File: src/rtl/fetch_unit.sv
// Instruction fetch stage: owns the program counter, runs the req/ack read to
// instruction memory and hands each fetched word to the instruction Register.
module fetch_unit #(
  parameter int DATA_W = 16,
  parameter int ADDR_W = 16,
  parameter logic [ADDR_W-1:0] RESET_PC = 16'h0000
) (
  input  logic              clk,
  input  logic              reset,
  output logic              mem_req,
  output logic [ADDR_W-1:0] mem_addr,
  input  logic              mem_ack,
  input  logic [DATA_W-1:0] mem_rdata,
  input  logic              stall,
  input  logic              branch_en,
  input  logic [ADDR_W-1:0] branch_addr,
  output logic              ir_load,
  output logic [DATA_W-1:0] ir_data,
  output logic [ADDR_W-1:0] instr_pc,
  output logic [ADDR_W-1:0] pc_out
);

  typedef enum logic [1:0] {
    IDLE,
    REQ,
    DELIVER
  } state_t;

  localparam logic [ADDR_W-1:0] PC_STEP = {{(ADDR_W-1){1'b0}}, 1'b1};

  state_t            state;
  logic [ADDR_W-1:0] pc;
  logic              redirect_pending;
  logic [ADDR_W-1:0] redirect_target;

  assign mem_req  = (state == REQ);
  assign ir_load  = (state == DELIVER);
  assign mem_addr = pc;
  assign pc_out   = pc;

  // A branch seen while a read is in flight cannot move the address bus, so it
  // is remembered and applied (with the returned word dropped) once ack arrives.
  always_ff @(posedge clk or posedge reset) begin
    if (reset) begin
      state            <= IDLE;
      pc               <= RESET_PC;
      ir_data          <= '0;
      instr_pc         <= '0;
      redirect_pending <= 1'b0;
      redirect_target  <= '0;
    end else begin
      case (state)
        IDLE: begin
          if (branch_en) begin
            pc <= branch_addr;
          end
          if (!stall) begin
            state <= REQ;
          end
        end

        REQ: begin
          if (mem_ack) begin
            if (branch_en) begin
              pc               <= branch_addr;
              redirect_pending <= 1'b0;
              state            <= IDLE;
            end else if (redirect_pending) begin
              pc               <= redirect_target;
              redirect_pending <= 1'b0;
              state            <= IDLE;
            end else begin
              ir_data  <= mem_rdata;
              instr_pc <= pc;
              pc       <= pc + PC_STEP;
              state    <= DELIVER;
            end
          end else if (branch_en) begin
            redirect_pending <= 1'b1;
            redirect_target  <= branch_addr;
          end
        end

        DELIVER: begin
          // The word is still pulsed out; squashing it belongs to the control path.
          if (branch_en) begin
            pc <= branch_addr;
          end
          state <= IDLE;
        end

        default: begin
          state <= IDLE;
        end
      endcase
    end
  end

endmodule

File: config.mk
export PLATFORM = asap7
export DESIGN_NAME = fetch_unit
export DESIGN_NICKNAME = d
export VERILOG_FILES = /design/src/rtl/fetch_unit.sv
export SDC_FILE = /design/constraint.sdc
export NUM_CORES = 1
export LEC_CHECK = 0
export BUFFER_PORTS_ARGS = -buffer_cell BUFx4_ASAP7_75t_R
export CAP_MARGIN = 20
export CORE_AREA = 1.2 1.2 12.9 13.1
export CORNER = BC
export DETAILED_ROUTE_END_ITERATION = 8
export DIE_AREA = 0 0 14.1 14.3
export HOLD_SLACK_MARGIN = 15.0
export PLACE_DENSITY = 0.74
export SLEW_MARGIN = 20
export SYNTH_ARGS = -nofsm -noshare
export SYNTH_HDL_FRONTEND = slang
export SYNTH_SLANG_ARGS = --single-unit
File: constraint.sdc
# times in ps, capacitances in fF
create_clock -name clk -period 190 [get_ports clk]
set_input_delay 19 -clock clk [delete_from_list [all_inputs] [get_ports clk]]
set_output_delay 19 -clock clk [all_outputs]
set_load 3 [all_outputs]
==> flow_summary.ini, run 1 <==
[status]
status = finished with violations
failed_checks = negative setup slack

[min_path]
min_from = branch_addr[11]
hp-class = in -> reg

[clock_tree]
path_clk_slew_ps = 16
worstSkewPairLatency_ps = 46
clock-sinks = 67
clock_path_buffers = 2
cts_tree = done
numCtsBuffers = 9
ctsHtreeMaxLevel = 3
clock_tree.root_cell = BUFx4

[sta]
finalCritPeriodShare_pct = 108.4
clock_skew_ps = 2.659
slew_viol_final = 0
rsz0062_at_grt = yes
whs_ps = 17.39
setup_slack_ps = -15.96
clock.fmax_ghz = 4.855
setup_violations = 8
finalCriticalPeriod_ps = 206.0
hold_violations = 0
maxSlewHeadroom_pct = 79.17
worst_pin_slew_ps = 66.66

[grt]
grt_max_degree = 34
gr-total-overflow = 0
grt_usage_pct = 7.936
grt_pass1_wl_um = 2079
first_global_vias = 4296

[worst_setup_path]
critPathCaptureType = flip-flop
critical_path_class = reg -> reg
crit_buf_inv = 1
cpMostUsedCell = OR4x1
critPathTopFamily = simple AND/OR/NAND/NOR gates
slowest_delay_ps = 45
worstSetupStartpointType = flip-flop
crit_required_ps = 222
path_cells = OR5x1 > OR4x1 > BUFx6f > OR4x1 > AO21x1 > AOI221x1
cp_max_fo = 5
critPathLaunch = mem_addr[0]$_DFFE_PP0P_
cp.arrival_ps = 238
cp_slowest_cell = DFFASRHQNx1
r2r_start = mem_addr[0]$_DFFE_PP0P_

[detailed_routing]
drt_pass1_iterations = 4
routedWlPerCell_um = 1.737
vias_per_cell = 6.073
drt_iter0_markers = 74
drc = 0
antenna_left = 0
vias = 4567
drt_wl_total_um = 1306

[logic_synthesis]
yosysTopAreaCellShare_pct = 47.96
synth_area_leader_cell = DFFASRHQNx1
ys_seq_area_share_pct = 47.96
yosys-top-cells-area = DFFASRHQNx1, OA21x2, AO21x1
syn_inst = 385
avgSynthCellArea_um2 = 0.1375
ys_warn_count = 1
synthesis.area_um2 = 52.96
yosysUniqueCellTypes = 30
synth-seq-cells = 67

[final_layout]
area_growth_pct = 49.59
drive_gt1_share_pct = 51.05
num-nets-final = 698
nFillCells = 640
design_area_um2 = 79.21
fin_cells = 752
antenna_cells = 0

[placed_design]
portBuffers = 102
dpl_cell_area_um2 = 68.98
dp_hpwl_um = 945.9
placed_cells = 629
gp_congestion = 0.5964
pre_cts_ws_ps = -16.22

[floorplanning]
num_rows = 43
initial_core_util_pct = 39.29
die_w_um = 14.10
dieArea_um2 = 201.6
core_um2 = 134.8
boundaryPins = 103
die-height_um = 14.30

[power_and_ir_drop]
powerDensity_mw_per_mm2 = 46760
vdd_ir_drop_max_uv = 12740
leakage_nw = 41.64
p_total_mw = 3.704

[run]
max_cap_viol_count = 0
==> worst paths after layout <==
| kind | cells past startpoint | slack, ps | endpoint |
|---|---|---|---|
| worst min-delay path | 4 | 17 | redirect_target[11]$_DFFE_PP0P_ |
| worst min register to register | 1 | 41 | mem_addr[14]$_DFFE_PP0P_ |
| min in group asynchronous | 5 | 22 | instr_pc[1]$_DFFE_PP0P_ |
| worst max register to register | 6 | -16 | mem_addr[13]$_DFFE_PP0P_ |
| worst max-delay path | 6 | -16 | mem_addr[13]$_DFFE_PP0P_ |
| max in group asynchronous | 6 | 117 | redirect_target[10]$_DFFE_PP0P_ |
==> cells by family after synthesis <==
| group | Yosys count | synth area share, % |
|---|---|---|
| compound gates | 144 | 28.30 |
| buf+inv | 103 | 11.18 |
| flops | 67 | 47.96 |
| simple gates | 65 | 10.93 |
| xor+xnor | 5 | 1.542 |
| other cells | 1 | 0.08260 |
==> synthesized netlist by cell type, drive strengths merged <==
master     instances
AOI221             3
AOI21              3
INV               61
NAND2             21
OA222              1
XNOR2              5
OR3               12
OA21              52
AOI211             1
OR4                4
AO21              56
AO221              3
OR5                1
DFFASRHQN         67
OR2                3
OAI21              8
NOR2               6
BUF               42
OA211             11
TIEHI              1
AND3              13
OA22               2
AO32               1
AND2               5
AOI22              1
AO22               2
==> state kept, by name, indices dropped and copies added, names as in the netlist <==
signal and flops:
instr_pc 16, ir_data 16, mem_addr 16, redirect_pending 1, redirect_target 16, state 2
==> per-layer routing <==
metal  GRT usage, %  wire length (µm)  vias to the layer above  part of all wire, %
M2            17.66               484                     2448                   37
M3            15.82               647                      302                   50
M1                -                 -                     1751                    -
M4            1.789               112                       66                  8.6
M6                0                 0                        0                    0
M7                0                 0                        -                    0
M5            3.507                61                        0                  4.7
==> stage by stage <==
stage	setup TNS, ps	utilization, %
CTS	-63.28	57.76
global placement	-59.96	51.17
global route	-114.5	58.77
detailed placement	-79.69	51.17
floorplan	-120.3	-
finish	-85.09	58.77
==> repair_timing <==
action                                  CTS  global route
hold endpoints to repair                 68            14
setup buffers                             2             4
hold buffers                             88            14
endpoints found under the setup margin    8            14
pin swaps                                 6             3
gates resized for setup                   0             2
==> worst min-delay path: stages <==
cell and delay (ps):
BUFx2 10, BUFx4 18, BUFx2 13, OA21x2 16
==> layout make-up <==
type / instances / area (µm²) / area share [%]
Clock buffer: 15 / 2.202 / 2.779
Clock inverter: 1 / 0.08748 / 0.1104
Inverter: 61 / 2.683 / 3.387
Multi-Input combinational cell: 214 / 21.74 / 27.44
Sequential cell: 67 / 25.40 / 32.06
Tap cell: 86 / 2.508 / 3.166
Tie cell: 67 / 2.931 / 3.700
Timing Repair Buffer: 241 / 21.67 / 27.35
==> placed cells by master, fill, tap and decap left out, drive strengths merged <==
cell | Yosys | final
OR2 | 3 | 3
BUF | 42 | 256
NOR2 | 6 | 6
OR5 | 1 | 1
OR4 | 4 | 4
OA21 | 52 | 52
NAND2 | 21 | 21
DFFASRHQN | 67 | 67
AND3 | 13 | 13
AND2 | 5 | 5
OAI21 | 8 | 8
XNOR2 | 5 | 5
OA222 | 1 | 1
OR3 | 12 | 12
AOI211 | 1 | 1
TIEHI | 1 | 67
OA22 | 2 | 2
AO221 | 3 | 3
AOI22 | 1 | 1
OA211 | 11 | 11
AO22 | 2 | 2
AO21 | 56 | 56
AOI221 | 3 | 3
INV | 61 | 62
AO32 | 1 | 1
AOI21 | 3 | 3
==> power breakdown <==
part | switching (mW) | leakage [nW] | internal, mW
Clock | 0.191 | 1.97 | 0.304
Sequential | 0.151 | 8.13 | 0.937
Combinational | 0.971 | 31.5 | 1.15
Total | 1.31 | 41.6 | 2.39
Note: power is estimated with default switching activity, not from simulation.
==> run 2: changes to the inputs <==
--- a/config.mk
+++ b/config.mk
@@ -12,7 +12,7 @@
 export DETAILED_ROUTE_END_ITERATION = 8
 export DIE_AREA = 0 0 14.1 14.3
 export HOLD_SLACK_MARGIN = 15.0
-export PLACE_DENSITY = 0.74
+export PLACE_DENSITY = 0.72
 export SLEW_MARGIN = 20
 export SYNTH_ARGS = -nofsm -noshare
 export SYNTH_HDL_FRONTEND = slang
==> constraint.sdc (replaced) <==
# times in ps, capacitances in fF
create_clock -name clk -period 220 [get_ports clk]
set_input_delay 22 -clock clk [delete_from_list [all_inputs] [get_ports clk]]
set_output_delay 22 -clock clk [all_outputs]
set_load 3 [all_outputs]
==> run 2 against run 1 <==
The flow now finishes without violations; global-route usage down 0.29 points; clock power is 22% lower; combinational power fell by 17%; register-to-register slack gained 22 ps; die area is the same; largest power group unchanged; highest routed layer unchanged.
==> flow_summary.ini, run 2 (synthesis results as in run 1) <==
[status]
status = complete, no violations

[floorplanning]
boundaryPins = 103
die_w_um = 14.10
num_rows = 43
die-height_um = 14.30
dieArea_um2 = 201.6
initial_core_util_pct = 39.29
core_um2 = 134.8

[clock_tree]
path_clk_slew_ps = 17
clock_tree.root_cell = BUFx4
numCtsBuffers = 9
clock_path_buffers = 2
ctsHtreeMaxLevel = 3
worstSkewPairLatency_ps = 47
cts.repair.resized = 0
clock-sinks = 67
cts_tree = done

[run]
max_cap_viol_count = 0

[sta]
setup_violations = 0
maxSlewHeadroom_pct = 72.19
worst_pin_slew_ps = 89.00
hold_violations = 0
rsz0062_at_grt = no
clock_skew_ps = 3.329
clock.fmax_ghz = 4.678
finalSetupTns_ps = 0
finalCriticalPeriod_ps = 213.8
finalCritPeriodShare_pct = 97.17
slew_viol_final = 0

[detailed_routing]
drt_iter0_markers = 118
drt_pass1_iterations = 6
routedWlPerCell_um = 1.738
vias = 4347
antenna_left = 0
drc = 0
m2_length_um = 445
wl_m3_um = 599
drt_wl_total_um = 1229
wl_m4_um = 124
vias_per_cell = 6.149

[power_and_ir_drop]
leakage_nw = 37.88
vdd_ir_drop_max_uv = 10650
p_total_mw = 3.076
powerDensity_mw_per_mm2 = 41000

[worst_setup_path]
cp_max_fo = 8
crit_required_ps = 254
cp_slowest_cell = OR4x1
slowest_delay_ps = 47
critPathLaunch = mem_addr[4]$_DFFE_PP0P_
endpoint = mem_addr[15]$_DFFE_PP0P_
r2r_slack_ps = 6
worstReg2RegEnd = mem_addr[15]$_DFFE_PP0P_
cp_num_cells = 6
cp.arrival_ps = 248
path_cells = OR5x1 > OR4x1 > BUFx3 > NOR2x1 > AND2x2 > OA222x2
critical_path_class = reg -> reg
crit_buf_inv = 1
r2r_start = mem_addr[4]$_DFFE_PP0P_
rr_worst_depth = 6
critPathTopFamily = simple AND/OR/NAND/NOR gates
critPathCaptureType = flip-flop
worstSetupStartpointType = flip-flop

[placed_design]
gp_congestion = 0.5783
portBuffers = 102
dp_hpwl_um = 905.9

[min_path]
hp-class = in -> reg
whs_path_depth = 4

[grt]
grt_max_degree = 44
first_global_vias = 4114
grt_pass1_wl_um = 2008
gr-total-overflow = 0
grt_usage_pct = 7.646

[final_layout]
final_common_cell = BUFx4
drive_gt1_share_pct = 47.02
mostFrequentLayoutCells = BUFx4, BUFx2, DFFASRHQNx1, TIEHIx1, INVx1
area_growth_pct = 41.68
num-nets-final = 653
antenna_cells = 0
## run 2: cell types whose count changed in the layout (fill, tap and decap cells not counted), sizes merged
cell,before,now
BUF,256,210
INV,62,63
## run 2: stage by stage
| stage | instances | hold WS, ps | worst slack [ps] | cell area, µm² | utilization, % |
|---|---|---|---|---|---|
| floorplan | 451 | 25.54 | 6.528 | 55.84 | - |
| global placement | 620 | 40.63 | 11.31 | 67.83 | 50.32 |
| detailed placement | 620 | 40.71 | 8.707 | 67.83 | 50.32 |
| CTS | 704 | 15.02 | 6.998 | 74.81 | 55.50 |
| global route | 707 | 16.07 | 0.9537 | 75.03 | 55.66 |
| finish | 707 | 17.49 | 6.234 | 75.03 | 55.66 |
## run 2: report_power, final
part / switching, mW / internal (mW)
registers: 0.133 / 0.810
logic: 0.813 / 0.935
clock network: 0.166 / 0.220
## run 2: how the worst min path moves through the flow
stage	from	end	slack, ps
3_5_place_dp	mem_addr[14]$_DFFE_PP0P_	mem_addr[14]$_DFFE_PP0P_	41
6_report	mem_rdata[3]	ir_data[3]$_DFFE_PP0P_	17
2_1_floorplan	branch_addr[14]	mem_addr[14]$_DFFE_PP0P_	26
5_1_grt	mem_rdata[5]	ir_data[5]$_DFFE_PP0P_	16
3_3_place_gp	mem_addr[14]$_DFFE_PP0P_	mem_addr[14]$_DFFE_PP0P_	41
4_1_cts	mem_ack	redirect_pending$_DFFE_PP0P_	15
## run 2: cell type report
| cell class | instances | area (µm²) |
|---|---|---|
| tie | 67 | 2.931 |
| fill | 672 | 59.76 |
| inverter | 61 | 2.683 |
| clock inverter | 2 | 0.1604 |
| timing repair buffer | 196 | 17.89 |
| tap | 86 | 2.508 |
| multi-input combinational | 214 | 21.59 |
| sequential | 67 | 25.40 |
| clock buffer | 14 | 1.866 |
## run 2: metal layers
metal / GRT usage, % / vias up / share of wire, %
M2: 17.27 / 2342 / 36
M1: - / 1661 / -
M6: 0 / 0 / 0
M4: 2.047 / 69 / 10
M5: 3.225 / 0 / 4.9
M3: 14.92 / 275 / 49
M7: 0 / - / 0
## run 2: timing repair
item / in CTS / in global routing
hold buffers: 68 / 3
setup buffers: 0 / 0
setup endpoints to repair: 0 / 0
hold endpoints to repair: 70 / 3
## run 2: worst min-delay path, cell delays in order
cell and delay, ps:
BUFx2 10, BUFx4 17, BUFx2 13, OA21x2 16
==> run 3: changes to the inputs <==
--- a/config.mk
+++ b/config.mk
@@ -5,12 +5,13 @@
 export SDC_FILE = /design/constraint.sdc
 export NUM_CORES = 1
 export LEC_CHECK = 0
+export ABC_AREA = 1
 export BUFFER_PORTS_ARGS = -buffer_cell BUFx4_ASAP7_75t_R
 export CAP_MARGIN = 20
-export CORE_AREA = 1.2 1.2 12.9 13.1
+export CORE_AREA = 1.2 1.2 13.2 13.4
 export CORNER = BC
 export DETAILED_ROUTE_END_ITERATION = 8
-export DIE_AREA = 0 0 14.1 14.3
+export DIE_AREA = 0 0 14.4 14.6
 export HOLD_SLACK_MARGIN = 15.0
 export PLACE_DENSITY = 0.72
 export SLEW_MARGIN = 20
==> run 3 against run 2 <==
Utilization shrank 1.0 points; die area grew 4.3%; combinational power shrank 7%; total power shrank 3.9%; synthesized cell count grew 8.8%; clock-buffer cell count shrank 1; flip-flop and latch count is the same.
==> flow_summary.ini, run 3 <==
[clock_tree]
clock_tree.root_cell = BUFx4
clock-sinks = 67
worstSkewPairLatency_ps = 46
cts.repair.resized = 0
cts_tree = done
path_clk_slew_ps = 17
numCtsBuffers = 9
ctsHtreeMaxLevel = 3
clock_path_buffers = 2

[grt]
grt_usage_pct = 7.308
gr-total-overflow = 0
grt_max_degree = 30
first_global_vias = 4126
grt_pass1_wl_um = 1995

[status]
status = complete, no violations

[worst_setup_path]
cp_max_fo = 19
r2r_slack_ps = 19
crit_required_ps = 253
r2r_start = state[0]$_DFFE_PP0P_
rr_worst_depth = 7
critical_path_class = reg -> reg
worstReg2RegEnd = ir_data[0]$_DFFE_PP0P_
cp.arrival_ps = 234
critPathCaptureType = flip-flop
worstSetupStartpointType = flip-flop

[power_and_ir_drop]
leakage_nw = 38.53
powerDensity_mw_per_mm2 = 38150
vdd_ir_drop_max_uv = 6840
p_total_mw = 2.955

[placed_design]
gp_congestion = 0.5496
portBuffers = 102
dp_hpwl_um = 907.9

[logic_synthesis]
synth-xor-area-share_pct = 1.701
ys_warn_count = 1
synth.most_common_cell = INVx1
ys_seq_area_share_pct = 44.91
synth_area_leader_cell = DFFASRHQNx1
ys.flop_type = DFFASRHQNx1
synth_comb_area_leader = compound AO/OA/AOI/OAI gates
yosys.area_share.adder_pct = 0
synth-seq-cells = 67
yosysUniqueCellTypes = 27
yosys-top-cells-area = DFFASRHQNx1, NOR2x1, AO21x1
synth_common_cells = INVx1, DFFASRHQNx1, NOR2x1
async_flop_share_pct = 100.0
synth_compound_area_share_pct = 22.22
yosysTopAreaCellShare_pct = 44.91
synth-simple-area-share_pct = 19.39
synthesis.area_um2 = 56.56
syn_inst = 419
avgSynthCellArea_um2 = 0.1350

[min_path]
min_from = mem_rdata[14]
hp-class = in -> reg
min_to = ir_data[14]$_DFFE_PP0P_
whs_path_depth = 4

[sta]
setup_violations = 0
finalCritPeriodShare_pct = 91.47
rsz0062_at_grt = no
worst_pin_slew_ps = 105.5
clock.fmax_ghz = 4.969
slew_viol_final = 0
clock_skew_ps = 2.855
finalSetupTns_ps = 0
hold_violations = 0
maxSlewHeadroom_pct = 67.02
finalCriticalPeriod_ps = 201.2

[final_layout]
drive_gt1_share_pct = 41.83
area_growth_pct = 36.94
mostFrequentLayoutCells = BUFx4, BUFx2, INVx1, DFFASRHQNx1, TIEHIx1
final_common_cell = BUFx4
num-nets-final = 687
antenna_cells = 0

[detailed_routing]
vias_per_cell = 5.798
drt_pass1_iterations = 3
drt_wl_total_um = 1236
drt_iter0_markers = 100
antenna_left = 0
vias = 4308
routedWlPerCell_um = 1.664
drc = 0

[floorplanning]
boundaryPins = 103
die_w_um = 14.40
die-height_um = 14.60
core_um2 = 141.8
num_rows = 44
initial_core_util_pct = 39.89
dieArea_um2 = 210.2

[run]
max_cap_viol_count = 0
run 3: worst max-delay path: stages, from the launching register on:
cell and delay [ps]:
DFFASRHQNx1 57, INVx3 11, NAND2x2 16, NOR2x2 11, AND3x4 27, BUFx3 30
NOR2x1 11, AO21x2 13
run 3: cell families (layout without fill, tap and decap cells):
family,Yosys count,after routing
compound gates,121,121
simple gates,118,118
buf+inv,106,276
flops,67,67
xor+xnor,6,6
other cells,1,67
run 3: power by group:
group          internal, mW  switching [mW]
clock                 0.172           0.167
combinational         0.831           0.804
sequential            0.768           0.214
total                  1.77            1.18
run 3: timing repair:
| item | CTS | global route |
|---|---|---|
| hold buffers | 72 | 4 |
| setup buffers | 0 | 0 |
| hold endpoints to repair | 78 | 4 |
run 3: worst max path at each step:
stage | from | to | depth (start not counted)
after detailed placement | mem_addr[0]$_DFFE_PP0P_ | mem_addr[14]$_DFFE_PP0P_ | 8
after floorplan | state[0]$_DFFE_PP0P_ | instr_pc[8]$_DFFE_PP0P_ | 7
after global routing | state[0]$_DFFE_PP0P_ | ir_data[0]$_DFFE_PP0P_ | 7
after CTS | mem_addr[0]$_DFFE_PP0P_ | mem_addr[14]$_DFFE_PP0P_ | 8
final | state[0]$_DFFE_PP0P_ | ir_data[0]$_DFFE_PP0P_ | 7
after global placement | mem_addr[0]$_DFFE_PP0P_ | mem_addr[14]$_DFFE_PP0P_ | 8
run 3: stage by stage:
step           area, µm²  hold slack, ps  utilization (%)  instances  setup slack (ps)
2_1_floorplan      59.44           24.40                -        485             42.28
3_3_place_gp       70.14           42.42            49.48        651             31.03
3_5_place_dp       70.14           42.49            49.48        651             29.15
4_1_cts            77.16           15.02            54.42        739             24.77
5_1_grt            77.45           15.21            54.63        743             14.45
6_report           77.45           16.94            54.63        743             18.76
run 3: per-layer routing:
metal	wire, µm	global-route usage (%)	vias to the layer above
M1	-	-	1688
M2	483	16.28	2319
M3	594	14.48	237
M4	89	1.862	64
M5	69	3.074	0
M6	0	0	0
M7	0	0	-
run 3: cell type report:
type / count / area [µm²]
Multi-Input combinational cell: 245 / 24.49
Timing Repair Buffer: 188 / 17.06
Clock inverter: 3 / 0.2479
Clock buffer: 13 / 1.516
Tap cell: 88 / 2.566
Fill cell: 795 / 64.33
Sequential cell: 67 / 25.40
Tie cell: 67 / 2.931
Inverter: 72 / 3.237
